## config.mk

```make
export PLATFORM = ihp-sg13g2
export DESIGN_NAME = rom_scan_stats
export DESIGN_NICKNAME = d
export VERILOG_FILES = /design/src/rtl/rom_scan_stats.sv
export SDC_FILE = /design/constraint.sdc
export NUM_CORES = 1
export LEC_CHECK = 0
export ABC_AREA = 1
export BUFFER_PORTS_ARGS = -buffer_cell sg13g2_buf_2
export CORE_AREA = 35 35 144 115
export DETAILED_ROUTE_END_ITERATION = 12
export DIE_AREA = 0 0 179 150
export PLACE_DENSITY_LB_ADDON = 0.1
export REMOVE_ABC_BUFFERS = 1
export SLEW_MARGIN = 25
export SYNTH_ARGS = -nofsm -noshare
export SYNTH_HDL_FRONTEND = slang
export SYNTH_SLANG_ARGS = --single-unit
```

## constraint.sdc

```tcl
create_clock -name clk -period 2.17 [get_ports clk]
set_clock_uncertainty 0.05 [all_clocks]
set_input_delay 0.434 -clock clk [delete_from_list [all_inputs] [get_ports clk]]
set_output_delay 0.434 -clock clk [all_outputs]
set_load 0.005 [all_outputs]
```

## src/rtl/rom_scan_stats.sv

```systemverilog
// Windowed max/min scanner in front of an external synchronous-read ROM.
// One address per cycle; read data is realigned with its address through an RD_LAT-deep valid pipe.
module rom_scan_stats #(
  parameter int DATA_W = 4,
  parameter int ADDR_W = 4,
  parameter int RD_LAT = 1,
  parameter int SIGNED = 0
) (
  input  logic              clk,
  input  logic              rst_n,
  input  logic              start,
  input  logic [ADDR_W-1:0] base_addr,
  input  logic [ADDR_W:0]   len,
  output logic              busy,
  output logic              done,
  output logic              res_valid,
  output logic [ADDR_W-1:0] rom_addr,
  input  logic [DATA_W-1:0] rom_data,
  output logic [DATA_W-1:0] max_val,
  output logic [ADDR_W-1:0] max_addr,
  output logic [DATA_W-1:0] min_val,
  output logic [ADDR_W-1:0] min_addr
);

  localparam logic [1:0] S_IDLE  = 2'd0;
  localparam logic [1:0] S_FETCH = 2'd1;
  localparam logic [1:0] S_DRAIN = 2'd2;
  localparam logic [1:0] S_DONE  = 2'd3;

  localparam logic [ADDR_W:0]   REM_ONE  = {{ADDR_W{1'b0}}, 1'b1};
  localparam logic [ADDR_W-1:0] ADDR_ONE = {{(ADDR_W-1){1'b0}}, 1'b1};

  logic [1:0]        state_q, state_d;
  logic              busy_q, busy_d;
  logic              res_valid_q, res_valid_d;
  logic              len_nz_q, len_nz_d;
  logic              seen_q, seen_d;
  logic [ADDR_W-1:0] rom_addr_q, rom_addr_d;
  logic [ADDR_W:0]   rem_q, rem_d;
  logic [DATA_W-1:0] max_val_q, max_val_d;
  logic [ADDR_W-1:0] max_addr_q, max_addr_d;
  logic [DATA_W-1:0] min_val_q, min_val_d;
  logic [ADDR_W-1:0] min_addr_q, min_addr_d;
  logic [RD_LAT-1:0] pipe_vld_q, pipe_vld_d;
  logic [ADDR_W-1:0] pipe_addr_q [RD_LAT];
  logic [ADDR_W-1:0] pipe_addr_d [RD_LAT];

  logic              issue;
  logic              samp_vld;
  logic [ADDR_W-1:0] samp_addr;
  logic              samp_gt;
  logic              samp_lt;

  assign issue     = (state_q == S_FETCH);
  assign samp_vld  = pipe_vld_q[RD_LAT-1];
  assign samp_addr = pipe_addr_q[RD_LAT-1];

  always_comb begin
    if (SIGNED != 0) begin
      samp_gt = $signed(rom_data) > $signed(max_val_q);
      samp_lt = $signed(rom_data) < $signed(min_val_q);
    end else begin
      samp_gt = rom_data > max_val_q;
      samp_lt = rom_data < min_val_q;
    end
  end

  // Stage 0 captures the address being presented this cycle; the last stage lines up with rom_data.
  always_comb begin
    pipe_vld_d = '0;
    for (int i = 0; i < RD_LAT; i++) begin
      pipe_addr_d[i] = pipe_addr_q[i];
    end
    pipe_vld_d[0]  = issue;
    pipe_addr_d[0] = rom_addr_q;
    for (int i = 1; i < RD_LAT; i++) begin
      pipe_vld_d[i]  = pipe_vld_q[i-1];
      pipe_addr_d[i] = pipe_addr_q[i-1];
    end
  end

  always_comb begin
    state_d     = state_q;
    busy_d      = busy_q;
    res_valid_d = res_valid_q;
    len_nz_d    = len_nz_q;
    seen_d      = seen_q;
    rom_addr_d  = rom_addr_q;
    rem_d       = rem_q;
    max_val_d   = max_val_q;
    max_addr_d  = max_addr_q;
    min_val_d   = min_val_q;
    min_addr_d  = min_addr_q;

    case (state_q)
      S_IDLE: begin
        if (start) begin
          busy_d   = 1'b1;
          len_nz_d = (len != '0);
          if (len != '0) begin
            rem_d       = len;
            rom_addr_d  = base_addr;
            res_valid_d = 1'b0;
            seen_d      = 1'b0;
            state_d     = S_FETCH;
          end else begin
            state_d = S_DONE;
          end
        end
      end
      S_FETCH: begin
        rem_d = rem_q - REM_ONE;
        // The final address stays on the bus; the window wraps naturally at the top.
        if (rem_q == REM_ONE) begin
          state_d = S_DRAIN;
        end else begin
          rom_addr_d = rom_addr_q + ADDR_ONE;
        end
      end
      S_DRAIN: begin
        if (pipe_vld_q == '0) begin
          state_d = S_DONE;
        end
      end
      default: begin
        busy_d = 1'b0;
        if (len_nz_q) begin
          res_valid_d = 1'b1;
        end
        state_d = S_IDLE;
      end
    endcase

    // Strict compares keep the earliest address on ties.
    if (samp_vld) begin
      seen_d = 1'b1;
      if (!seen_q || samp_gt) begin
        max_val_d  = rom_data;
        max_addr_d = samp_addr;
      end
      if (!seen_q || samp_lt) begin
        min_val_d  = rom_data;
        min_addr_d = samp_addr;
      end
    end
  end

  always_ff @(posedge clk or negedge rst_n) begin
    if (!rst_n) begin
      state_q     <= S_IDLE;
      busy_q      <= 1'b0;
      res_valid_q <= 1'b0;
      len_nz_q    <= 1'b0;
      seen_q      <= 1'b0;
      rom_addr_q  <= '0;
      rem_q       <= '0;
      max_val_q   <= '0;
      max_addr_q  <= '0;
      min_val_q   <= '0;
      min_addr_q  <= '0;
      pipe_vld_q  <= '0;
      for (int i = 0; i < RD_LAT; i++) begin
        pipe_addr_q[i] <= '0;
      end
    end else begin
      state_q     <= state_d;
      busy_q      <= busy_d;
      res_valid_q <= res_valid_d;
      len_nz_q    <= len_nz_d;
      seen_q      <= seen_d;
      rom_addr_q  <= rom_addr_d;
      rem_q       <= rem_d;
      max_val_q   <= max_val_d;
      max_addr_q  <= max_addr_d;
      min_val_q   <= min_val_d;
      min_addr_q  <= min_addr_d;
      pipe_vld_q  <= pipe_vld_d;
      for (int i = 0; i < RD_LAT; i++) begin
        pipe_addr_q[i] <= pipe_addr_d[i];
      end
    end
  end

  assign busy      = busy_q;
  assign done      = (state_q == S_DONE);
  assign res_valid = res_valid_q;
  assign rom_addr  = rom_addr_q;
  assign max_val   = max_val_q;
  assign max_addr  = max_addr_q;
  assign min_val   = min_val_q;
  assign min_addr  = min_addr_q;

endmodule
```

==> out/summary.log, run 1 <==
[power_and_ir_drop] LEAKAGE 290.7 nW
[synth] Synth area leader dfrbpq_1
[clock_network] number of sinks on the clock net 36
[finish] antenna diode instance count 0
[power_and_ir_drop] net switching power figure 785.7 uW
[die] initial standard-cell utilization of the core 0.3934
[power_and_ir_drop] sequential group share of total power 0.573
[timing] share of the cycle needed by the critical path after routing 0.5626
[clock_network] number of buffers on the longest clock path 2
[global_route] number of global-route vias before repair 1,608
[synth] register bit count reported by yosys 36
[route] final antenna-violating net count 0
[worst_setup_path] critical setup path kind register to output pin
[hold_path] Endpoint, Worst Hold pipe_addr_q[3]
[synth] Unique masters post-synth 22
[clock_network] Num CTS Buffers 9
[place] I/O Buffers 38
[worst_setup_path] number of cells on the worst reg-to-reg path 10
[clock_network] TritonCTS clock tree done
[timing] Final Hold Violating Endpoints 0
[synth] number of warnings reported in the yosys synthesis log 1
[route] post-detailed-route wirelength per cell 24.28 um
[global_route] initial antenna violation count 0
[synth] synthesized area divided by synthesized cell count 14.73 sq um
[finish] area growth from synthesis to final layout 17.36%
[global_route] global-route congestion overflow total 0
[power_and_ir_drop] internal power of the cells 1.832 mW
[clock_network] Clock Tree Root buf_4
[die] site row count 20
[finish] commonest cells after routing, fill and taps aside 69 x nand2_1, 38 x buf_2, 36 x dfrbpq_1
[worst_setup_path] R2R Setup Slk 1.05 ns
[clock_network] CTS Hold Buffers Added 0
[power_and_ir_drop] combinational share of power 0.309
[synth] sequential cell area fraction in the yosys report 0.5442
[finish] most common library cell in the layout ignoring fill and taps nand2_1
[global_route] largest net degree at the start of global routing 9
[timing] unrepaired setup endpoints after global routing no
[die] placeable core region 8237 sq um
[global_route] All-Layer GR Usage 0.03453
[worst_setup_path] data arrival time of the critical path 0.74 ns
[synth] largest cells by area after synthesis dfrbpq_1 54%, nand2_1 15%, nand3_1 5.9%
[timing] actual slew at the worst max-slew pin 0.2286 ns
[timing] total count of max-transition violations in the final report 0
[place] post-DP HPWL 5379 um
[global_route] first-pass GRT wire length 10,160 um
[power_and_ir_drop] Cell Pwr Density 688.3 nW/um^2
[place] Placer Congestion 0.5164
[route] average via count per standard cell 5.432
[power_and_ir_drop] Sw Share 0.3002
[synth] Syn Inst Count 220
[clock_network] number of H-tree levels 3
[route] Metal3 wire len 3332 um
[route] Metal2 Routed Length 3422 um
[route] detailed-router iteration count before antenna repair 4
[die] tapcell count 0
[worst_setup_path] required time of the worst setup path 1.69 ns
[power_and_ir_drop] share of power burned in the clock network 0.118
[timing] final hold slack 0.2129 ns
[route] DRC violations left 0
[timing] post-route setup TNS 0 ns
[timing] Final min period 1.221 ns
[timing] top achievable clock speed 819.2 MHz
[die] area of the die 26,850 sq um
[die] number of ports placed on the die boundary 39
[route] Metal4 wire length 42 um
[worst_setup_path] endpoint of the most critical register-to-register path rom_addr[2]
[route] total number of vias 1,521
[clock_network] clk slew on worst S/H paths 0.04 ns
[clock_network] post-CTS sizing 0
[hold_path] Hold Crit Class register to register
[hold_path] hold wc startpoint rom_addr[3]
[timing] number of setup violations in the final report 0
[finish] share of post-route cells with drive strength above 1 0.2179
[die] die width 179 um
[finish] Total Nets Final 294
[outcome] run status completed
[clock_network] clock latency on the worst-skew pair 0.23 ns
[timing] max-fanout violation count 0
[die] vertical die dimension 150 um
[synth] Cell Area, Synth 3241 sq um
[worst_setup_path] startpoint of the worst register-to-register path state_q[1]
[hold_path] worst hold path depth 0
[flow_run] number of maximum-capacitance violations 0
[clock_network] buffers inserted during post-CTS setup optimization 0
[timing] worst-case headroom to the max-slew limit 0.9088
[finish] final cell utilization of the core 0.4617
[route] sum of routed wire length over all layers 6797 um
[worst_setup_path] startpoint kind of the worst setup timing path register
[route] drt first-iter violations 54
[synth] share of Yosys cell area claimed by the top area cell type 0.5442
[worst_setup_path] Critical Path Fanout Max 5
[power_and_ir_drop] peak ir drop on the vdd network 0.02749 V
[worst_setup_path] crit end category output pin
-- stage by stage --
step	instances	setup WS (ns)	power (mW)	instance area [sq um]
floorplan	217	1.091	1.969	3219
global placement	267	0.7215	2.340	3651
detailed placement	267	0.7407	2.344	3651
CTS	280	0.9149	2.663	3803
global route	280	0.8669	2.808	3803
finish	280	0.9492	2.618	3803
-- metal layers --
metal   share of wire  GRT usage
Metal2           0.50    0.07546
Metal3           0.49    0.06369
Metal4         0.0062          0
Metal5              0          0
-- synthesized netlist by cell type, drive strengths merged --
| cell | count |
|---|---|
| nand2 | 76 |
| dfrbpq | 36 |
| inv | 27 |
| nand3 | 21 |
| nor2 | 18 |
| o21ai | 14 |
| a21oi | 8 |
| a21o | 3 |
| buf | 3 |
| nand4 | 3 |
| nor3 | 3 |
| a22oi | 2 |
| nand2b | 2 |
| and2 | 1 |
| nand3b | 1 |
| nor2b | 1 |
| xnor2 | 1 |
-- logic make-up after synthesis --
family / after synthesis / synth area share
simple gates: 126 / 0.3164
flops: 36 / 0.5442
buf+inv: 30 / 0.05487
compound gates: 27 / 0.08005
xor+xnor: 1 / 0.004479
-- layout make-up --
cell class / count / area [sq um]
fill: 522 / 4434
timing repair buffer: 50 / 431.8
clock buffer: 9 / 130.6
sequential: 36 / 1764
clock inverter: 4 / 21.77
inverter: 27 / 156.0
multi-input combinational: 154 / 1299
-- power by group through the flow --
stage	Clock, mW	Sequential (mW)	Combinational (mW)
global placement	0	1.52	0.822
detailed placement	0	1.52	0.828
global route	0.349	1.53	0.926
CTS	0.324	1.51	0.833
finish	0.309	1.50	0.808
floorplan	0	1.49	0.484
-- worst max-delay path: stages (launching register included) --
cell,delay [ns]
dfrbpq_1,0.24
nand2_1,0.14
inv_1,0.05
buf_2,0.08
-- worst max path at each step --
stage / start / slack (ns) / endpoint
finish: state_q[0] / 0.95 / done
global route: state_q[0] / 0.87 / done
CTS: state_q[0] / 0.91 / done
detailed placement: rom_data[0] / 0.74 / max_val[2]
global placement: rom_data[0] / 0.72 / max_val[2]
floorplan: rom_data[2] / 1.09 / max_addr[0]
-- state kept, by name, summed over array words and instances, names as in the netlist, 2 cells and up --
signal,count
max_addr,4
rem_q,5
max_val,4
min_val,4
min_addr,4
pipe_addr_q,4
rom_addr,4
state_q,2
Power figures use the tool's default switching activity.
==> run 2, diff against run 1 <==
Clock period 2.17 ns to 1.1 ns, I/O delays scaled along.
==> run 2 against run 1 <==
Effect of this change:
- flip-flop and latch count unchanged
- global-route usage about the same
- first-iteration DRC count increased by 44%
- worst hold slack got worse by 0.066 ns
- core utilization increased by 0.66 points
- routed wire length decreased by 3.0%
- sequential power increased by 97%
- sequential share of layout area decreased by 0.61 points
- register-to-register slack got worse by 0.97 ns
- die area unchanged
- largest cell class unchanged
- cell count increased by 2.5%
==> out/summary.log, run 2 (synthesized netlist as in run 1, its figures left out) <==
[die] initial standard-cell utilization of the core 0.3934
[flow_run] number of maximum-capacitance violations 0
[finish] area growth from synthesis to final layout 19.04%
[route] Metal4 wire length 39 um
[worst_setup_path] number of cells on the worst reg-to-reg path 6
[timing] share of the cycle needed by the critical path after routing 0.9240
[clock_network] clk slew on worst S/H paths 0.05 ns
[die] vertical die dimension 150 um
[finish] commonest cells after routing, fill and taps aside 69 x nand2_1, 39 x buf_2, 35 x dfrbpq_1
[finish] Total Nets Final 301
[worst_setup_path] crit end category register
[die] placeable core region 8237 sq um
[worst_setup_path] critical setup path kind register to register
[timing] actual slew at the worst max-slew pin 0.2292 ns
[clock_network] CTS Hold Buffers Added 0
[worst_setup_path] Critical Path Fanout Max 6
[timing] max-fanout violation count 0
[timing] top achievable clock speed 983.9 MHz
[timing] number of setup violations in the final report 0
[clock_network] TritonCTS clock tree done
[route] Metal2 Routed Length 3181 um
[timing] total count of max-transition violations in the final report 0
[timing] unrepaired setup endpoints after global routing no
[timing] post-route setup TNS 0 ns
[die] die width 179 um
[place] Placer Congestion 0.5258
[worst_setup_path] startpoint kind of the worst setup timing path register
[worst_setup_path] startpoint of the worst register-to-register path state_q[0]
[route] sum of routed wire length over all layers 6591 um
[clock_network] number of buffers on the longest clock path 2
[finish] number of flip-flops under the largest register name 5
[route] final antenna-violating net count 0
[worst_setup_path] endpoint of the most critical register-to-register path rem_q[3]
[timing] worst-case headroom to the max-slew limit 0.9086
[global_route] All-Layer GR Usage 0.03417
[route] average via count per standard cell 5.408
[power_and_ir_drop] LEAKAGE 286.1 nW
[global_route] first-pass GRT wire length 10,180 um
[global_route] global-route congestion overflow total 0
[finish] share of post-route cells with drive strength above 1 0.2195
[route] drt first-iter violations 78
[timing] Final Hold Violating Endpoints 0
[worst_setup_path] data arrival time of the critical path 1.07 ns
[route] post-detailed-route wirelength per cell 22.97 um
[die] tapcell count 0
[clock_network] clock latency on the worst-skew pair 0.22 ns
[clock_network] number of H-tree levels 3
[finish] antenna diode instance count 0
[die] site row count 20
[clock_network] number of sinks on the clock net 36
[place] post-DP HPWL 5168 um
[die] number of ports placed on the die boundary 39
[hold_path] hold wc startpoint rom_data[3]
[route] total number of vias 1,552
[worst_setup_path] R2R Setup Slk 0.08 ns
[outcome] run status completed
[hold_path] Hold Crit Class input port to register
[hold_path] worst hold path depth 3
[die] area of the die 26,850 sq um
[power_and_ir_drop] peak ir drop on the vdd network 0.01301 V
[clock_network] Num CTS Buffers 9
[global_route] initial antenna violation count 0
[worst_setup_path] required time of the worst setup path 1.16 ns
[finish] most common library cell in the layout ignoring fill and taps nand2_1
[finish] register containing the most flip-flops in the final layout rem_q
[hold_path] Endpoint, Worst Hold max_val[3]
[global_route] number of global-route vias before repair 1,629
[route] detailed-router iteration count before antenna repair 4
[clock_network] Clock Tree Root buf_4
[global_route] largest net degree at the start of global routing 9
[timing] Final min period 1.016 ns
[finish] final cell utilization of the core 0.4683
[route] Metal3 wire len 3369 um
[power_and_ir_drop] Cell Pwr Density 1351 nW/um^2
[route] Top Layer Used Metal4
[route] DRC violations left 0
[place] I/O Buffers 38
[run 2: changes by cell type in the layout (fill, tap and decap cells not counted)]
| cell | delta |
|---|---|
| buf_1 | +6 |
| dfrbpq_1 | -1 |
| buf_2 | +1 |
| dfrbpq_2 | +1 |
[run 2: power by group]
part,total (mW),switching (mW),internal [mW]
clock network,0.624,0.313,0.311
registers,2.96,0.317,2.64
logic,1.63,0.937,0.697
total,5.21,1.57,3.65
[run 2: cell type report]
| type | count | area (sq um) |
|---|---|---|
| Clock buffer | 9 | 130.6 |
| Clock inverter | 4 | 21.77 |
| Fill cell | 521 | 4380 |
| Inverter | 27 | 156.0 |
| Multi-Input combinational cell | 154 | 1299 |
| Sequential cell | 36 | 1765 |
| Timing Repair Buffer | 57 | 484.4 |
[run 2: worst max path at each step]
stage / start / slack (ns) / depth (start not counted) / end
floorplan: state_q[0] / 0.14 / 6 / rom_addr[2]
global placement: rom_data[2] / 0.06 / 10 / max_addr[2]
detailed placement: len[3] / 0.06 / 7 / rem_q[0]
CTS: state_q[0] / 0.07 / 3 / done
global route: state_q[0] / 0.006 / 9 / rom_addr[2]
finish: state_q[0] / 0.08 / 6 / rem_q[3]
[run 2: critical path: stages (launching register included)]
cell and delay [ns]:
dfrbpq_1 0.24, nand2_2 0.16, inv_4 0.06, buf_1 0.12
nand4_1 0.11, a21oi_1 0.11, a21oi_1 0.04
[run 2: repair_timing]
action / in CTS / in global routing
endpoints found under the setup margin: 0 / 4
resized for setup: 0 / 1
setup buffers: 0 / 2
[run 2: routing by layer]
| metal | up-vias | global-route usage |
|---|---|---|
| Metal4 | 0 | 0 |
| Metal3 | 8 | 0.06500 |
| Metal2 | 682 | 0.07213 |
| Metal1 | 862 | - |
| Metal5 | - | 0 |
[run 2: stage by stage]
step                cells  power [mW]  hold WS (ns)  cell area, sq um  setup slack (ns)
floorplan             217       3.885        0.1770              3219            0.1410
global placement      272       4.641        0.1876              3689           0.05529
detailed placement    272       4.637        0.1953              3689           0.05836
CTS                   285       5.275        0.1320              3841           0.06802
global route          287       5.606        0.1344              3857          0.005736
finish                287       5.213        0.1472              3857           0.08362
